<file path="src/rtl/vga_timing_pkg.sv">
// -----------------------------------------------------------------------------
// vga_timing_pkg
// Shared constants and helpers for the VGA raster timing generator.
//   - DEF_* : 640x480@60 default segment lengths and sync polarities
//   - axis_total() : total count of one axis (sync + back porch + display + front porch)
//   - cnt_width()  : counter width needed to hold 0..total-1
// -----------------------------------------------------------------------------
package vga_timing_pkg;

    // 640x480@60 horizontal timing, in pixels
    localparam int DEF_H_SYNCPULSE = 96;
    localparam int DEF_H_BPORCH    = 48;
    localparam int DEF_H_DISPLAY   = 640;
    localparam int DEF_H_FPORCH    = 16;

    // 640x480@60 vertical timing, in lines
    localparam int DEF_V_SYNCPULSE = 2;
    localparam int DEF_V_BPORCH    = 33;
    localparam int DEF_V_DISPLAY   = 480;
    localparam int DEF_V_FPORCH    = 10;

    // Both syncs are active-low in the 640x480@60 mode
    localparam logic DEF_HSYNC_POL = 1'b0;
    localparam logic DEF_VSYNC_POL = 1'b0;

    localparam int FRAME_CNT_W = 16;

    // Length of one axis period (H_TOTAL or V_TOTAL)
    function automatic int axis_total(input int sync, input int bporch,
                                      input int display, input int fporch);
        return sync + bporch + display + fporch;
    endfunction

    // Bits needed for a counter running 0..total-1 (never less than 1)
    function automatic int cnt_width(input int total);
        return (total > 1) ? $clog2(total) : 1;
    endfunction

endpackage

</file>
<file path="src/rtl/vga_timing_if.sv">
// -----------------------------------------------------------------------------
// vga_timing_if
// Bundle of raster timing outputs from vga_timing_gen to the DAC sync pins
// and the pixel-fetch logic.
//   master : driven by vga_timing_gen
//   slave  : consumers (DAC, pixel fetch, checkers)
// Signals:
//   hsync, vsync          sync levels (active level set by the generator's POL params)
//   de                    display enable, high inside the visible window
//   pixel_x, pixel_y      visible coordinates, 0 outside the visible window
//   line_start            one-clk pulse when the horizontal counter enters 0
//   frame_start           one-clk pulse when both counters enter (0,0)
//   h_cnt, v_cnt          raw raster counters (debug visibility)
//   h_act, v_act          per-axis active-window flags (debug visibility)
//   frame_cnt             frame counter, present only with VGA_FRAME_CNT_EN
// HC_W / VC_W must equal cnt_width(axis_total(...)) of the generator's axes.
// -----------------------------------------------------------------------------
interface vga_timing_if #(
    parameter int X_W  = 10,
    parameter int Y_W  = 10,
    parameter int HC_W = 10,
    parameter int VC_W = 10
);
    logic            hsync;
    logic            vsync;
    logic            de;
    logic [X_W-1:0]  pixel_x;
    logic [Y_W-1:0]  pixel_y;
    logic            line_start;
    logic            frame_start;
    logic [HC_W-1:0] h_cnt;
    logic [VC_W-1:0] v_cnt;
    logic            h_act;
    logic            v_act;
`ifdef VGA_FRAME_CNT_EN
    logic [15:0]     frame_cnt;
`endif

    modport master (
        output hsync, vsync, de, pixel_x, pixel_y, line_start, frame_start,
               h_cnt, v_cnt, h_act, v_act
`ifdef VGA_FRAME_CNT_EN
        , output frame_cnt
`endif
    );

    modport slave (
        input hsync, vsync, de, pixel_x, pixel_y, line_start, frame_start,
              h_cnt, v_cnt, h_act, v_act
`ifdef VGA_FRAME_CNT_EN
        , input frame_cnt
`endif
    );

endinterface

</file>
<file path="src/rtl/vga_axis_counter.sv">
// -----------------------------------------------------------------------------
// vga_axis_counter
// One raster axis: a counter running 0..TOTAL-1 with segment order
// sync pulse, back porch, display, front porch (count 0 = first sync cycle).
// Ports:
//   clk, rst_n  clock, asynchronous active-low reset
//   enable      advance by one on this clk edge
//   cnt         current count (registered)
//   cnt_nxt     value cnt takes on this edge (combinational)
//   sync        registered sync level, POL while cnt is inside the sync pulse
//   act         registered active-window flag for cnt
//   act_nxt     active-window flag for cnt_nxt (combinational)
//   wrap        high when this edge takes cnt from TOTAL-1 back to 0
// Assumes SYNC >= 1 and DISPLAY >= 1.
// -----------------------------------------------------------------------------
module vga_axis_counter
    import vga_timing_pkg::*;
#(
    parameter int   SYNC    = DEF_H_SYNCPULSE,
    parameter int   BPORCH  = DEF_H_BPORCH,
    parameter int   DISPLAY = DEF_H_DISPLAY,
    parameter int   FPORCH  = DEF_H_FPORCH,
    parameter logic POL     = 1'b0,
    localparam int  TOTAL   = axis_total(SYNC, BPORCH, DISPLAY, FPORCH),
    localparam int  CW      = cnt_width(TOTAL)
) (
    input  logic          clk,
    input  logic          rst_n,
    input  logic          enable,
    output logic [CW-1:0] cnt,
    output logic [CW-1:0] cnt_nxt,
    output logic          sync,
    output logic          act,
    output logic          act_nxt,
    output logic          wrap
);

    // Inclusive segment bounds; using "last" values keeps every constant
    // inside 0..TOTAL-1 so it always fits in CW bits.
    localparam logic [CW-1:0] LAST      = CW'(TOTAL - 1);
    localparam logic [CW-1:0] SYNC_LAST = CW'(SYNC - 1);
    localparam logic [CW-1:0] ACT_FIRST = CW'(SYNC + BPORCH);
    localparam logic [CW-1:0] ACT_LAST  = CW'(SYNC + BPORCH + DISPLAY - 1);

    logic at_last;
    logic sync_nxt;

    assign at_last = (cnt == LAST);
    assign wrap    = enable & at_last;

    always_comb begin
        cnt_nxt = cnt;
        if (enable) begin
            cnt_nxt = at_last ? '0 : cnt + 1'b1;
        end
    end

    // Decode the upcoming count so the registered flags line up with cnt.
    assign act_nxt  = (cnt_nxt >= ACT_FIRST) && (cnt_nxt <= ACT_LAST);
    assign sync_nxt = (cnt_nxt <= SYNC_LAST) ? POL : ~POL;

    always_ff @(posedge clk or negedge rst_n) begin
        if (!rst_n) begin
            cnt  <= '0;
            sync <= POL;
            act  <= 1'b0;
        end else if (enable) begin
            cnt  <= cnt_nxt;
            sync <= sync_nxt;
            act  <= act_nxt;
        end
    end

endmodule

</file>
<file path="src/rtl/vga_timing_gen.sv">
// -----------------------------------------------------------------------------
// vga_timing_gen
// VGA raster timing generator: horizontal and vertical sync, display enable,
// pixel coordinates and line/frame markers, all advanced by a pixel strobe.
// Ports:
//   clk     system clock
//   rst_n   asynchronous active-low reset
//   pix_ce  pixel clock enable; state advances only on clk edges with pix_ce=1
//   vid     vga_timing_if.master carrying all timing outputs
// Every output is a register loaded from the counters' next values, so all
// outputs are cycle-aligned with h_cnt/v_cnt. Level outputs hold while
// pix_ce=0; line_start/frame_start drop on the first clk with pix_ce=0, so
// each pulse is exactly one clk wide.
// Optional build macro VGA_FRAME_CNT_EN adds vid.frame_cnt, a 16-bit
// wrapping count of frame_start events.
// -----------------------------------------------------------------------------
module vga_timing_gen
    import vga_timing_pkg::*;
#(
    parameter int   H_SYNCPULSE = DEF_H_SYNCPULSE,
    parameter int   H_BPORCH    = DEF_H_BPORCH,
    parameter int   H_DISPLAY   = DEF_H_DISPLAY,
    parameter int   H_FPORCH    = DEF_H_FPORCH,
    parameter int   V_SYNCPULSE = DEF_V_SYNCPULSE,
    parameter int   V_BPORCH    = DEF_V_BPORCH,
    parameter int   V_DISPLAY   = DEF_V_DISPLAY,
    parameter int   V_FPORCH    = DEF_V_FPORCH,
    parameter logic HSYNC_POL   = DEF_HSYNC_POL,
    parameter logic VSYNC_POL   = DEF_VSYNC_POL,
    parameter int   X_W         = 10,
    parameter int   Y_W         = 10
) (
    input  logic              clk,
    input  logic              rst_n,
    input  logic              pix_ce,
    vga_timing_if.master      vid
);

    localparam int H_TOTAL = axis_total(H_SYNCPULSE, H_BPORCH, H_DISPLAY, H_FPORCH);
    localparam int V_TOTAL = axis_total(V_SYNCPULSE, V_BPORCH, V_DISPLAY, V_FPORCH);
    localparam int HC_W    = cnt_width(H_TOTAL);
    localparam int VC_W    = cnt_width(V_TOTAL);

    // Offsets from raw count to visible coordinate
    localparam logic [HC_W-1:0] H_OFF = HC_W'(H_SYNCPULSE + H_BPORCH);
    localparam logic [VC_W-1:0] V_OFF = VC_W'(V_SYNCPULSE + V_BPORCH);

    logic [HC_W-1:0] h_cnt, h_cnt_nxt;
    logic [VC_W-1:0] v_cnt, v_cnt_nxt;
    logic            h_sync, h_act, h_act_nxt, h_wrap;
    logic            v_sync, v_act, v_act_nxt, v_wrap;
    logic            v_en;
    logic            de_nxt;

    logic            de_q;
    logic [X_W-1:0]  pixel_x_q;
    logic [Y_W-1:0]  pixel_y_q;
    logic            line_start_q;
    logic            frame_start_q;

    vga_axis_counter #(
        .SYNC    (H_SYNCPULSE),
        .BPORCH  (H_BPORCH),
        .DISPLAY (H_DISPLAY),
        .FPORCH  (H_FPORCH),
        .POL     (HSYNC_POL)
    ) u_h_axis (
        .clk     (clk),
        .rst_n   (rst_n),
        .enable  (pix_ce),
        .cnt     (h_cnt),
        .cnt_nxt (h_cnt_nxt),
        .sync    (h_sync),
        .act     (h_act),
        .act_nxt (h_act_nxt),
        .wrap    (h_wrap)
    );

    // The vertical axis steps once per line, on the strobe that wraps h_cnt.
    assign v_en = pix_ce & h_wrap;

    vga_axis_counter #(
        .SYNC    (V_SYNCPULSE),
        .BPORCH  (V_BPORCH),
        .DISPLAY (V_DISPLAY),
        .FPORCH  (V_FPORCH),
        .POL     (VSYNC_POL)
    ) u_v_axis (
        .clk     (clk),
        .rst_n   (rst_n),
        .enable  (v_en),
        .cnt     (v_cnt),
        .cnt_nxt (v_cnt_nxt),
        .sync    (v_sync),
        .act     (v_act),
        .act_nxt (v_act_nxt),
        .wrap    (v_wrap)
    );

    assign de_nxt = h_act_nxt & v_act_nxt;

    always_ff @(posedge clk or negedge rst_n) begin
        if (!rst_n) begin
            de_q          <= 1'b0;
            pixel_x_q     <= '0;
            pixel_y_q     <= '0;
            line_start_q  <= 1'b0;
            frame_start_q <= 1'b0;
        end else begin
            // h_wrap/v_wrap are already qualified by pix_ce, so the markers
            // fall back to 0 on any clk without a strobe.
            line_start_q  <= h_wrap;
            frame_start_q <= v_wrap;
            if (pix_ce) begin
                de_q      <= de_nxt;
                pixel_x_q <= de_nxt ? X_W'(h_cnt_nxt - H_OFF) : '0;
                pixel_y_q <= de_nxt ? Y_W'(v_cnt_nxt - V_OFF) : '0;
            end
        end
    end

`ifdef VGA_FRAME_CNT_EN
    logic [FRAME_CNT_W-1:0] frame_cnt_q;

    always_ff @(posedge clk or negedge rst_n) begin
        if (!rst_n) begin
            frame_cnt_q <= '0;
        end else if (v_wrap) begin
            frame_cnt_q <= frame_cnt_q + 1'b1;
        end
    end

    assign vid.frame_cnt = frame_cnt_q;
`endif

    assign vid.hsync       = h_sync;
    assign vid.vsync       = v_sync;
    assign vid.de          = de_q;
    assign vid.pixel_x     = pixel_x_q;
    assign vid.pixel_y     = pixel_y_q;
    assign vid.line_start  = line_start_q;
    assign vid.frame_start = frame_start_q;
    assign vid.h_cnt       = h_cnt;
    assign vid.v_cnt       = v_cnt;
    assign vid.h_act       = h_act;
    assign vid.v_act       = v_act;

endmodule
</file>
<file path="src/flat_wrapper.sv">
// flat-port wrapper written by rule: the top's interface ports become plain ports
module vga_timing_gen_flat import vga_timing_pkg::*;
#(
    parameter int   H_SYNCPULSE = DEF_H_SYNCPULSE,
    parameter int   H_BPORCH    = DEF_H_BPORCH,
    parameter int   H_DISPLAY   = DEF_H_DISPLAY,
    parameter int   H_FPORCH    = DEF_H_FPORCH,
    parameter int   V_SYNCPULSE = DEF_V_SYNCPULSE,
    parameter int   V_BPORCH    = DEF_V_BPORCH,
    parameter int   V_DISPLAY   = DEF_V_DISPLAY,
    parameter int   V_FPORCH    = DEF_V_FPORCH,
    parameter logic HSYNC_POL   = DEF_HSYNC_POL,
    parameter logic VSYNC_POL   = DEF_VSYNC_POL,
    parameter int   X_W         = 10,
    parameter int   Y_W         = 10
)
  (clk, rst_n, pix_ce, vid_hsync, vid_vsync, vid_de, vid_pixel_x, vid_pixel_y, vid_line_start, vid_frame_start, vid_h_cnt, vid_v_cnt, vid_h_act, vid_v_act);
  vga_timing_if #(.X_W(X_W), .Y_W(Y_W)) vid_i ();
  input  logic clk;
  input  logic rst_n;
  input  logic pix_ce;
  output wire logic [$bits(vid_i.hsync)-1:0] vid_hsync;
  output wire logic [$bits(vid_i.vsync)-1:0] vid_vsync;
  output wire logic [$bits(vid_i.de)-1:0] vid_de;
  output wire logic [$bits(vid_i.pixel_x)-1:0] vid_pixel_x;
  output wire logic [$bits(vid_i.pixel_y)-1:0] vid_pixel_y;
  output wire logic [$bits(vid_i.line_start)-1:0] vid_line_start;
  output wire logic [$bits(vid_i.frame_start)-1:0] vid_frame_start;
  output wire logic [$bits(vid_i.h_cnt)-1:0] vid_h_cnt;
  output wire logic [$bits(vid_i.v_cnt)-1:0] vid_v_cnt;
  output wire logic [$bits(vid_i.h_act)-1:0] vid_h_act;
  output wire logic [$bits(vid_i.v_act)-1:0] vid_v_act;
  assign vid_hsync = vid_i.hsync;
  assign vid_vsync = vid_i.vsync;
  assign vid_de = vid_i.de;
  assign vid_pixel_x = vid_i.pixel_x;
  assign vid_pixel_y = vid_i.pixel_y;
  assign vid_line_start = vid_i.line_start;
  assign vid_frame_start = vid_i.frame_start;
  assign vid_h_cnt = vid_i.h_cnt;
  assign vid_v_cnt = vid_i.v_cnt;
  assign vid_h_act = vid_i.h_act;
  assign vid_v_act = vid_i.v_act;
  vga_timing_gen #(.H_SYNCPULSE(H_SYNCPULSE), .H_BPORCH(H_BPORCH), .H_DISPLAY(H_DISPLAY), .H_FPORCH(H_FPORCH), .V_SYNCPULSE(V_SYNCPULSE), .V_BPORCH(V_BPORCH), .V_DISPLAY(V_DISPLAY), .V_FPORCH(V_FPORCH), .HSYNC_POL(HSYNC_POL), .VSYNC_POL(VSYNC_POL), .X_W(X_W), .Y_W(Y_W)) u_core (.clk(clk), .rst_n(rst_n), .pix_ce(pix_ce), .vid(vid_i));
endmodule
</file>
<file path="config.mk">
export PLATFORM = asap7
export DESIGN_NAME = vga_timing_gen_flat
export DESIGN_NICKNAME = d
export VERILOG_FILES = /design/src/rtl/vga_timing_pkg.sv /design/src/rtl/vga_timing_if.sv /design/src/rtl/vga_axis_counter.sv /design/src/rtl/vga_timing_gen.sv /design/src/flat_wrapper.sv
export SDC_FILE = /design/constraint.sdc
export NUM_CORES = 1
export LEC_CHECK = 0
export ABC_AREA = 0
export BUFFER_PORTS_ARGS = -buffer_cell BUFx4_ASAP7_75t_R
export CORE_MARGIN = 2
export CORE_UTILIZATION = 50
export CORNER = BC
export DETAILED_ROUTE_END_ITERATION = 12
export PLACE_DENSITY = 0.76
export SLEW_MARGIN = 30
export SYNTH_ARGS = -nofsm -noshare
export SYNTH_HDL_FRONTEND = slang
export SYNTH_SLANG_ARGS = --single-unit
</file>
<file path="constraint.sdc">
# times in ps, capacitances in fF
create_clock -name clk -period 261 [get_ports clk]
set_input_delay 13.05 -clock clk [delete_from_list [all_inputs] [get_ports clk]]
set_output_delay 13.05 -clock clk [all_outputs]
set_load 1 [all_outputs]
</file>
* Word-level counts from Yosys, hierarchy flattened
Index checks and enable logic that the tools add are counted.
** Word-level totals
- Input bits :: 3
- Output and inout bits :: 47
- Bits in registers :: 47
- Logic and storage cells :: 37
** Operators by class
- Magnitude comparators :: 6
- Add/subtract/negate cells :: 4
- Bitwise gates (word level) :: 4
- Mux-type cells :: 8
- Reduce and logical (&&, ||, !) cells :: 2
- Equal/unequal tests :: 2
** Operators with widths (count)
- 10-bit 2-to-1 mux :: 6
- 10-bit by 1-bit adder with 10-bit output (second input constant) :: 2
- 10-bit == test (second input constant) :: 2
- 10-bit <= comparator (second input constant) :: 2
- 10-bit by 6-bit greater-or-equal comparator with 1-bit output (second input constant) :: 1
- 10-bit by 8-bit greater-or-equal comparator with 1-bit output (second input constant) :: 1
- 10-bit by 1-bit <= comparator with 1-bit output (second input constant) :: 1
- 10-bit by 7-bit <= comparator with 1-bit output (second input constant) :: 1
- 10-bit by 6-bit subtractor with 10-bit output (second input constant) :: 1
- 10-bit by 8-bit subtractor with 10-bit output (second input constant) :: 1
- 1-bit bitwise AND :: 4
- 1-bit logical AND :: 2
- 1-bit 2-to-1 mux :: 2

* Logic depth before layout (Yosys ltp)
Gate-level depths: netlist of the first run.
- Depth after elaboration :: 8
- Mapped depth :: 12
- Depth with buffers taken out :: 9

* Modules after synthesis
From an unflattened synthesis of the first run, not the netlist that was laid out.
** Unflattened totals
- Cells, all modules :: 300
- Area, all modules :: 43.740 um2
** Modules (own cells, without submodules)
- vga_timing_gen :: times used 1, area each 16.796 um2, cells each 104, sequential area each 8.719 um2
- vga_axis_counter (u_core.u_v_axis) :: times used 1, area each 13.676 um2, cells each 102, sequential area each 4.549 um2
- vga_axis_counter (u_core.u_h_axis) :: times used 1, area each 13.268 um2, cells each 94, sequential area each 4.549 um2

* Worst setup path after synthesis of the first run
OpenSTA, ideal clock, no wires.
- Path type :: flip-flop to flip-flop
- Start :: reg u_core.u_h_axis.cnt[0]
- End :: reg u_core.pixel_y_q[0], in the netlist u_core.vid.pixel_y[0]
- Cell stages (with the launch flop) :: 10
- Slack :: -15.9 ps
- Library setup time :: 15.4 ps
- Arrival time :: 261.5 ps
- Data required time :: 245.6 ps
- Path buffers :: 2
- Clock period less this slack :: 276.9 ps
- Path through :: DFFASRHQNx1 -> OR2x2 -> OR5x1 -> BUFx6f -> OR4x1 -> OA211x2 -> AO221x1 -> OR2x2 -> BUFx6f -> OAI22x1
** Between the ends
- Cells in the longest elaborated chain, start to end :: 8
- Elaborated cells between the ends (all ways) :: 16
- Those cells by class :: add/sub (2); order compare (4); eq/ne (1); mux (4); bitwise (3); reduce/logical (2)
** Ends and longest elaborated chain
- start, declared :: RTL line vga_axis_counter.sv:30 : output logic [CW-1:0] cnt,
- start signal, assigned :: RTL line vga_axis_counter.sv:68 : cnt <= cnt_nxt;
- branches (longest 7 deep; another with 10-bit by 1-bit adder with 10-bit output)
- 10-bit 2-to-1 mux * :: RTL line vga_timing_gen.sv:117 : pixel_y_q <= de_nxt ? Y_W'(v_cnt_nxt - V_OFF) : '0;
- end signal, assigned :: RTL line vga_timing_gen.sv:117
- end, declared :: RTL line vga_timing_gen.sv:57 : logic [Y_W-1:0] pixel_y_q;
Mark *: on every way between the ends.
A chain may end at the register's enable or synchronous reset.

* Worst setup path in the final report of the first run
- Start :: reg u_core.u_h_axis.cnt[5]
- End :: reg u_core.pixel_y_q[5], in the netlist u_core.vid.pixel_y[5]
Same word-level chain as after synthesis.

==> results_dict.tcl, run 1 <==
set metrics [dict create \
    async_flop_share_pct 100 \
    timing.critical_path.buf_inv 1 \
    hold_end "u_core.u_h_axis.cnt[0]$_DFFE_PN0P_" \
    slew_headroom_pct 55.2 \
    ys_warn_count 1 \
    cts_tree "built" \
    skew_ps 6.05 \
    root_buffer "BUFx2" \
    cp_max_fo 7 \
    grtUsageTotal_pct 6.34 \
    clk_latency_ps 44 \
    globalplace.congestion 0.590 \
    holdWs_ps 4.62 \
    port_buffers 48 \
    timing.rr.end "u_core.vid.pixel_y[5]$_DFFE_PN0P_" \
    syn_area_per_cell_um2 0.148 \
    crit_family "simple AND/OR/NAND/NOR gates" \
    coreArea_um2 75.6 \
    syn2layout_area_growth_pct 34.0 \
    diodes 0 \
    timing.rr.start "u_core.u_h_axis.cnt[5]$_DFFE_PN0P_" \
    worstSetupStartpointType "flop" \
    drc 0 \
    slew_viol_final 0 \
    whs_path_depth 3 \
    status "complete, but fails checks" \
    first_pass_iters 4 \
    hold_path_class "input pin to flop" \
    htree_levels 2 \
    cts_inserted_buffers 5 \
    ys_seq_area_share_pct 44.6 \
    clkSlewWorstSetupHoldPaths_ps 35 \
    fin_crit_sh_pct 103 \
    routed-via-count 2901 \
    period_minus_slack_ps 268 \
    synth_flop_cell "DFFASRHQNx1" \
    die_area_um2 165 \
    dieHeight_um 12.8 \
    via_per_inst 6.17 \
    power.leakage_nw 30.6 \
    peakVddDrop_mv 3.91 \
    synthesis.area_um2 39.1 \
    dp_cells 449 \
    cp.required_ps 301 \
    multi_input_area_um2 18.0 \
    ant_nets 0 \
    crit_chain "INVx3 -> OR5x1 -> OR4x1 -> XNOR2x1 -> AO211x2 -> OAI22x1 -> NOR2x2 -> AO32x1" \
    end_kind "flop" \
    grt_pass1_vias 2779 \
    yosysUniqueCellTypes 41 \
    fill_cells 371 \
    fin_tns_setup_ps -92.8 \
    final_nets 408 \
    hold_violations 0 \
    grt_pass1_wl_um 1380 \
    start_util_pct 51.7 \
    worst_pin_slew_ps 143 \
    min_from "pix_ce" \
    rsz0062_at_grt "true" \
    die_w_um 12.8 \
    synth_top_area_share_pct 44.6 \
    instances_no_fill 470 \
    finalPower_w 0.000896 \
    r2r_slack_ps -7 \
    fmax_ghz 3.73 \
    max_stage_delay_ps 56 \
    max-cap-violations 0 \
    grt-ovfl-total 0 \
    fin_ws_ps -7.28 \
    wl_per_cell_um 1.85 \
    critical_path_class "flop to flop" \
    syn_inst 264 \
    r2r_cells 8 \
    violations "negative setup slack" \
    synth_seq_cells 46 \
    clock-sinks 46 \
    yosysTopAreaCell "DFFASRHQNx1" \
    drive_gt1_share_pct 45.3 \
    cp.arrival_ps 309 \
    powerDensity_mw_per_mm2 17100 \
    setup_viol 20 \
    dp_hpwl_um 648 \
    crit_slowest_cell "DFFASRHQNx1" \
    clock_path_buffers 2 \
    synth_area_leaders "DFFASRHQNx1 45%, XNOR2x2 7.4%, INVx1 5.9%, AO22x2 3.4%, OAI22x1 3.4%" \
    io_pins 50 \
    grt_max_degree 47 \
    drtIter0Drc 73 \
    rows 32 \
    wl_um 868 \
    regArea_um2 17.4 \
]
==> metrics by stage <==
stage               instance area (um2)  utilization, %  worst slack [ps]
floorplan                          41.2               -             -6.37
global placement                   50.2            66.5             -4.81
detailed placement                 50.2            66.5             -8.41
CTS                                51.5            68.2             -10.5
global route                       52.4            69.3             -11.3
finish                             52.4            69.3             -7.28
==> cell families after synthesis <==
group	Yosys count	synth area share, %
AO/OA/AOI/OAI	53	17.8
XOR/XNOR	22	9.06
buffers and inverters	73	10.7
flip-flops	46	44.6
other	2	0.224
AND/OR/NAND/NOR	68	17.6
==> placed cells by master, fill, tap and decap left out, drive strengths merged <==
cell type	synthesis	final
AND4	5	5
OAI22	9	9
AO21	11	11
AO221	1	1
XNOR2	19	19
OA31	1	1
AO211	1	1
AND3	6	6
AO31	3	3
AND2	6	6
DFFASRHQN	46	46
OR4	5	5
NOR3	1	1
TIEHI	1	46
OR2	8	8
OA211	2	2
AOI21	3	3
INV	58	60
NAND2	8	8
XOR2	3	3
AO22	12	12
OAI21	1	1
TIELO	1	1
OA21	6	6
OR3	9	9
OR5	5	5
NOR2	11	12
BUF	15	108
AO32	3	3
AND5	4	5
==> sequential cells by signal, summed over array words and instances, names as in the netlist <==
register,count
u_core.u_h_axis.cnt,10
u_core.u_v_axis.cnt,10
u_core.u_h_axis.act,1
u_core.vid.frame_start,1
u_core.u_v_axis.sync,1
u_core.vid.line_start,1
u_core.u_v_axis.act,1
u_core.vid.de,1
u_core.vid.pixel_x,10
u_core.u_h_axis.sync,1
u_core.vid.pixel_y,9
==> area by class of cell <==
class	count	share of cell area [%]
inverter	58	5.01
clock inverter	2	0.334
tap	64	3.56
timing repair buffer	102	18.4
sequential	46	33.3
clock buffer	6	1.14
multi-input combinational	145	34.3
tie	47	3.93
==> worst reg2reg max path: stages, from the launching register on <==
cell and delay (ps):
DFFASRHQNx1 56, INVx3 7, OR5x1 45, OR4x1 38, XNOR2x1 21, AO211x2 19
OAI22x1 25, NOR2x2 26, AO32x1 26
==> where the power goes <==
part           total (W)  switching [W]  internal, W  leakage [nW]
Combinational   0.000440       0.000185     0.000255          24.9
Sequential      0.000304      0.0000327     0.000272          5.11
Clock           0.000152      0.0000935    0.0000582         0.576
==> per-layer routing <==
layer / wire length (um) / global-route usage [%] / vias up / part of all wire (%)
M1: - / - / 1107 / -
M2: 294 / 13.0 / 1577 / 34
M3: 451 / 13.8 / 183 / 52
M4: 97 / 2.38 / 34 / 11
M5: 25 / 1.38 / 0 / 2.9
M6: 0 / 0 / 0 / 0
M7: 0 / 0 / - / 0
==> repair_timing <==
action                     in CTS  in global routing
hold endpoints to repair       51                  0
hold buffers                    3                  0
gates resized for setup         2                  4
pin swaps                       1                 15
setup buffers                   3                  5
cloned                          0                  2
setup endpoints to repair      20                 21
==> worst max-delay path by stage <==
| stage | startpoint | end | slack, ps | depth (start not counted) |
|---|---|---|---|---|
| after floorplan | u_core.u_h_axis.cnt[0]$_DFFE_PN0P_ | u_core.vid.pixel_y[0]$_DFFE_PN0P_ | -6 | 9 |
| after CTS | u_core.u_h_axis.cnt[0]$_DFFE_PN0P_ | u_core.vid.pixel_y[6]$_DFFE_PN0P_ | -10 | 8 |
| final | u_core.u_h_axis.cnt[5]$_DFFE_PN0P_ | u_core.vid.pixel_y[5]$_DFFE_PN0P_ | -7 | 8 |
| after detailed placement | u_core.u_h_axis.cnt[0]$_DFFE_PN0P_ | u_core.vid.pixel_x[7]$_DFFE_PN0P_ | -8 | 8 |
| after global placement | u_core.u_h_axis.cnt[8]$_DFFE_PN0P_ | u_core.vid.pixel_x[7]$_DFFE_PN0P_ | -5 | 8 |
| after global routing | u_core.u_h_axis.cnt[5]$_DFFE_PN0P_ | u_core.vid.pixel_y[5]$_DFFE_PN0P_ | -11 | 8 |
==> cell usage after synthesis, types with 7 or more instances <==
cell type and number:
NOR2x1 10, XNOR2x2 18, AO21x1 10, INVx1 53, OR2x2 8, AO22x2 9, OR3x1 9, OAI22x1 9
DFFASRHQNx1 46, NAND2x1 7
(Power assumes the default switching activity.)
==> inputs of run 2 (changes only) <==
--- a/config.mk
+++ b/config.mk
@@ -12,6 +12,7 @@
 export CORNER = BC
 export DETAILED_ROUTE_END_ITERATION = 12
 export PLACE_DENSITY = 0.76
+export SETUP_SLACK_MARGIN = 10.0
 export SLEW_MARGIN = 30
 export SYNTH_ARGS = -nofsm -noshare
 export SYNTH_HDL_FRONTEND = slang
==> run 2 against run 1 <==
Effect of this change:
- the flow still finishes with violations (negative setup slack)
- global-route usage down 0.20 points
- power down 2.7%
- sequential share of layout area down 0.38 points
- critical endpoint is now u_core.vid.pixel_x[5]$_DFFE_PN0P_
==> results_dict.tcl, run 2 (same netlist as run 1, synthesis figures left out) <==
set metrics [dict create \
    start_util_pct 51.7 \
    skew_ps 4.06 \
    fill_cells 415 \
    globalplace.congestion 0.575 \
    rows 32 \
    drc 0 \
    worst_pin_slew_ps 156 \
    setup_viol 13 \
    powerDensity_mw_per_mm2 16500 \
    max_stage_delay_ps 47 \
    grt_max_degree 47 \
    route.m4.wl_um 87 \
    peakVddDrop_mv 3.73 \
    port_buffers 48 \
    grt_pass1_vias 2695 \
    critical_path_class "flop to flop" \
    drtIter0Drc 80 \
    grt-ovfl-total 0 \
    r2r_cells 8 \
    dieHeight_um 12.8 \
    die_area_um2 165 \
    fin_ws_ps -4.33 \
    grt_pass1_wl_um 1340 \
    timing.rr.start "u_core.u_h_axis.cnt[1]$_DFFE_PN0P_" \
    root_buffer "BUFx2" \
    first_pass_iters 4 \
    regArea_um2 17.4 \
    cp_max_fo 7 \
    diodes 0 \
    power.leakage_nw 31.7 \
    dp_hpwl_um 646 \
    cts_tree "built" \
    end_kind "flop" \
    whs_path_depth 4 \
    final_common_cell "BUFx3" \
    cp.required_ps 300 \
    wl_m3_um 417 \
    finalPower_w 0.000872 \
    crit_slowest_cell "DFFASRHQNx1" \
    hold_violations 0 \
    slew_headroom_pct 51.3 \
    wl_per_cell_um 1.75 \
    ant_nets 0 \
    crit_chain "OR2x2 -> OR5x2 -> OR4x1 -> XNOR2x1 -> AO211x2 -> OAI22x1 -> NOR2x2 -> AO22x2" \
    r2r_slack_ps -4 \
    routed-via-count 2945 \
    die_w_um 12.8 \
    clock_path_buffers 2 \
    hold_path_class "input pin to flop" \
    max-cap-violations 0 \
    wl_um 836 \
    dp_cells 453 \
    syn2layout_area_growth_pct 35.5 \
    clock-sinks 46 \
    fmax_ghz 3.77 \
    clkSlewWorstSetupHoldPaths_ps 30 \
    instances_no_fill 478 \
    htree_levels 2 \
    final_cell_mix "59 x BUFx3, 53 x INVx1, 48 x BUFx4, 46 x DFFASRHQNx1, 46 x TIEHIx1" \
    multi_input_area_um2 17.8 \
    status "complete, but fails checks" \
    drive_gt1_share_pct 46.6 \
    cts_inserted_buffers 5 \
    coreArea_um2 75.6 \
    rsz0062_at_grt "true" \
    io_pins 50 \
    via_per_inst 6.16 \
    final_nets 417 \
    slew_viol_final 0 \
    fin_crit_sh_pct 102 \
    grtUsageTotal_pct 6.14 \
    min_from "pix_ce" \
    timing.rr.end "u_core.vid.pixel_x[5]$_DFFE_PN0P_" \
    violations "negative setup slack" \
    period_minus_slack_ps 265 \
    hold_end "u_core.vid.pixel_x[0]$_DFFE_PN0P_" \
    cp.arrival_ps 304 \
    clk_latency_ps 41 \
    holdWs_ps 14.2 \
    worstSetupStartpointType "flop" \
    wl_m2_um 308 \
]
==> run 2: metal layers <==
metal | GRT usage (%) | share of wire [%] | vias to the layer above
M4 | 2.28 | 10 | 29
M1 | - | - | 1121
M7 | 0 | 0 | -
M5 | 1.35 | 2.8 | 0
M6 | 0 | 0 | 0
M3 | 12.5 | 50 | 182
M2 | 13.7 | 37 | 1613
==> run 2: cell type report <==
| class | count | area share [%] |
|---|---|---|
| clock inverter | 1 | 0.138 |
| inverter | 58 | 4.95 |
| tap | 64 | 3.52 |
| timing repair buffer | 112 | 20.0 |
| tie | 47 | 3.88 |
| multi-input combinational | 144 | 33.6 |
| sequential | 46 | 32.9 |
| clock buffer | 6 | 1.02 |
==> run 2: repair_timing <==
item | in CTS | in global routing
endpoints found under the hold margin | 46 | 1
pin swaps | 16 | 5
hold buffers | 2 | 1
setup buffers | 9 | 5
gates resized for setup | 8 | 0
gates cloned | 1 | 0
setup endpoints to repair | 22 | 22
==> run 2: report_power, final <==
part | switching (W) | leakage, nW | internal [W]
sequential | 0.0000301 | 5.11 | 0.000272
clock | 0.0000835 | 0.419 | 0.0000456
combinational | 0.000180 | 26.2 | 0.000261
total | 0.000294 | 31.7 | 0.000578
==> run 2: worst max-delay path by stage <==
stage	end	cells after the start	startpoint	slack [ps]
6_report	u_core.vid.pixel_x[5]$_DFFE_PN0P_	8	u_core.u_h_axis.cnt[1]$_DFFE_PN0P_	-4
5_1_grt	u_core.vid.pixel_y[6]$_DFFE_PN0P_	8	u_core.u_h_axis.cnt[1]$_DFFE_PN0P_	-12
4_1_cts	u_core.vid.pixel_y[5]$_DFFE_PN0P_	8	u_core.u_h_axis.cnt[1]$_DFFE_PN0P_	-4
3_5_place_dp	u_core.vid.pixel_y[5]$_DFFE_PN0P_	10	u_core.u_h_axis.cnt[0]$_DFFE_PN0P_	-3
3_3_place_gp	u_core.vid.pixel_y[8]$_DFFE_PN0P_	10	u_core.u_h_axis.cnt[0]$_DFFE_PN0P_	0.3
2_1_floorplan	u_core.vid.pixel_y[0]$_DFFE_PN0P_	9	u_core.u_h_axis.cnt[0]$_DFFE_PN0P_	-6
==> run 2: critical path: cells and delay by family, from the launching register on <==
kind                      cells  cell delay (ps)
AOI/OAI and AO/OA             3               69
xor gates and xnor gates      1               21
DFF                           1               47
and+or+nand+nor               4              123
==> run 2: per-stage QoR <==
step | area [um2] | utilization [%] | setup WS, ps | TNS [ps]
floorplan | 41.2 | - | -6.37 | -90.4
global placement | 50.6 | 66.9 | 0.334 | 0
detailed placement | 50.6 | 66.9 | -2.58 | -11.9
CTS | 52.5 | 69.4 | -4.19 | -18.6
global route | 53.0 | 70.1 | -11.5 | -158
finish | 53.0 | 70.1 | -4.33 | -37.3
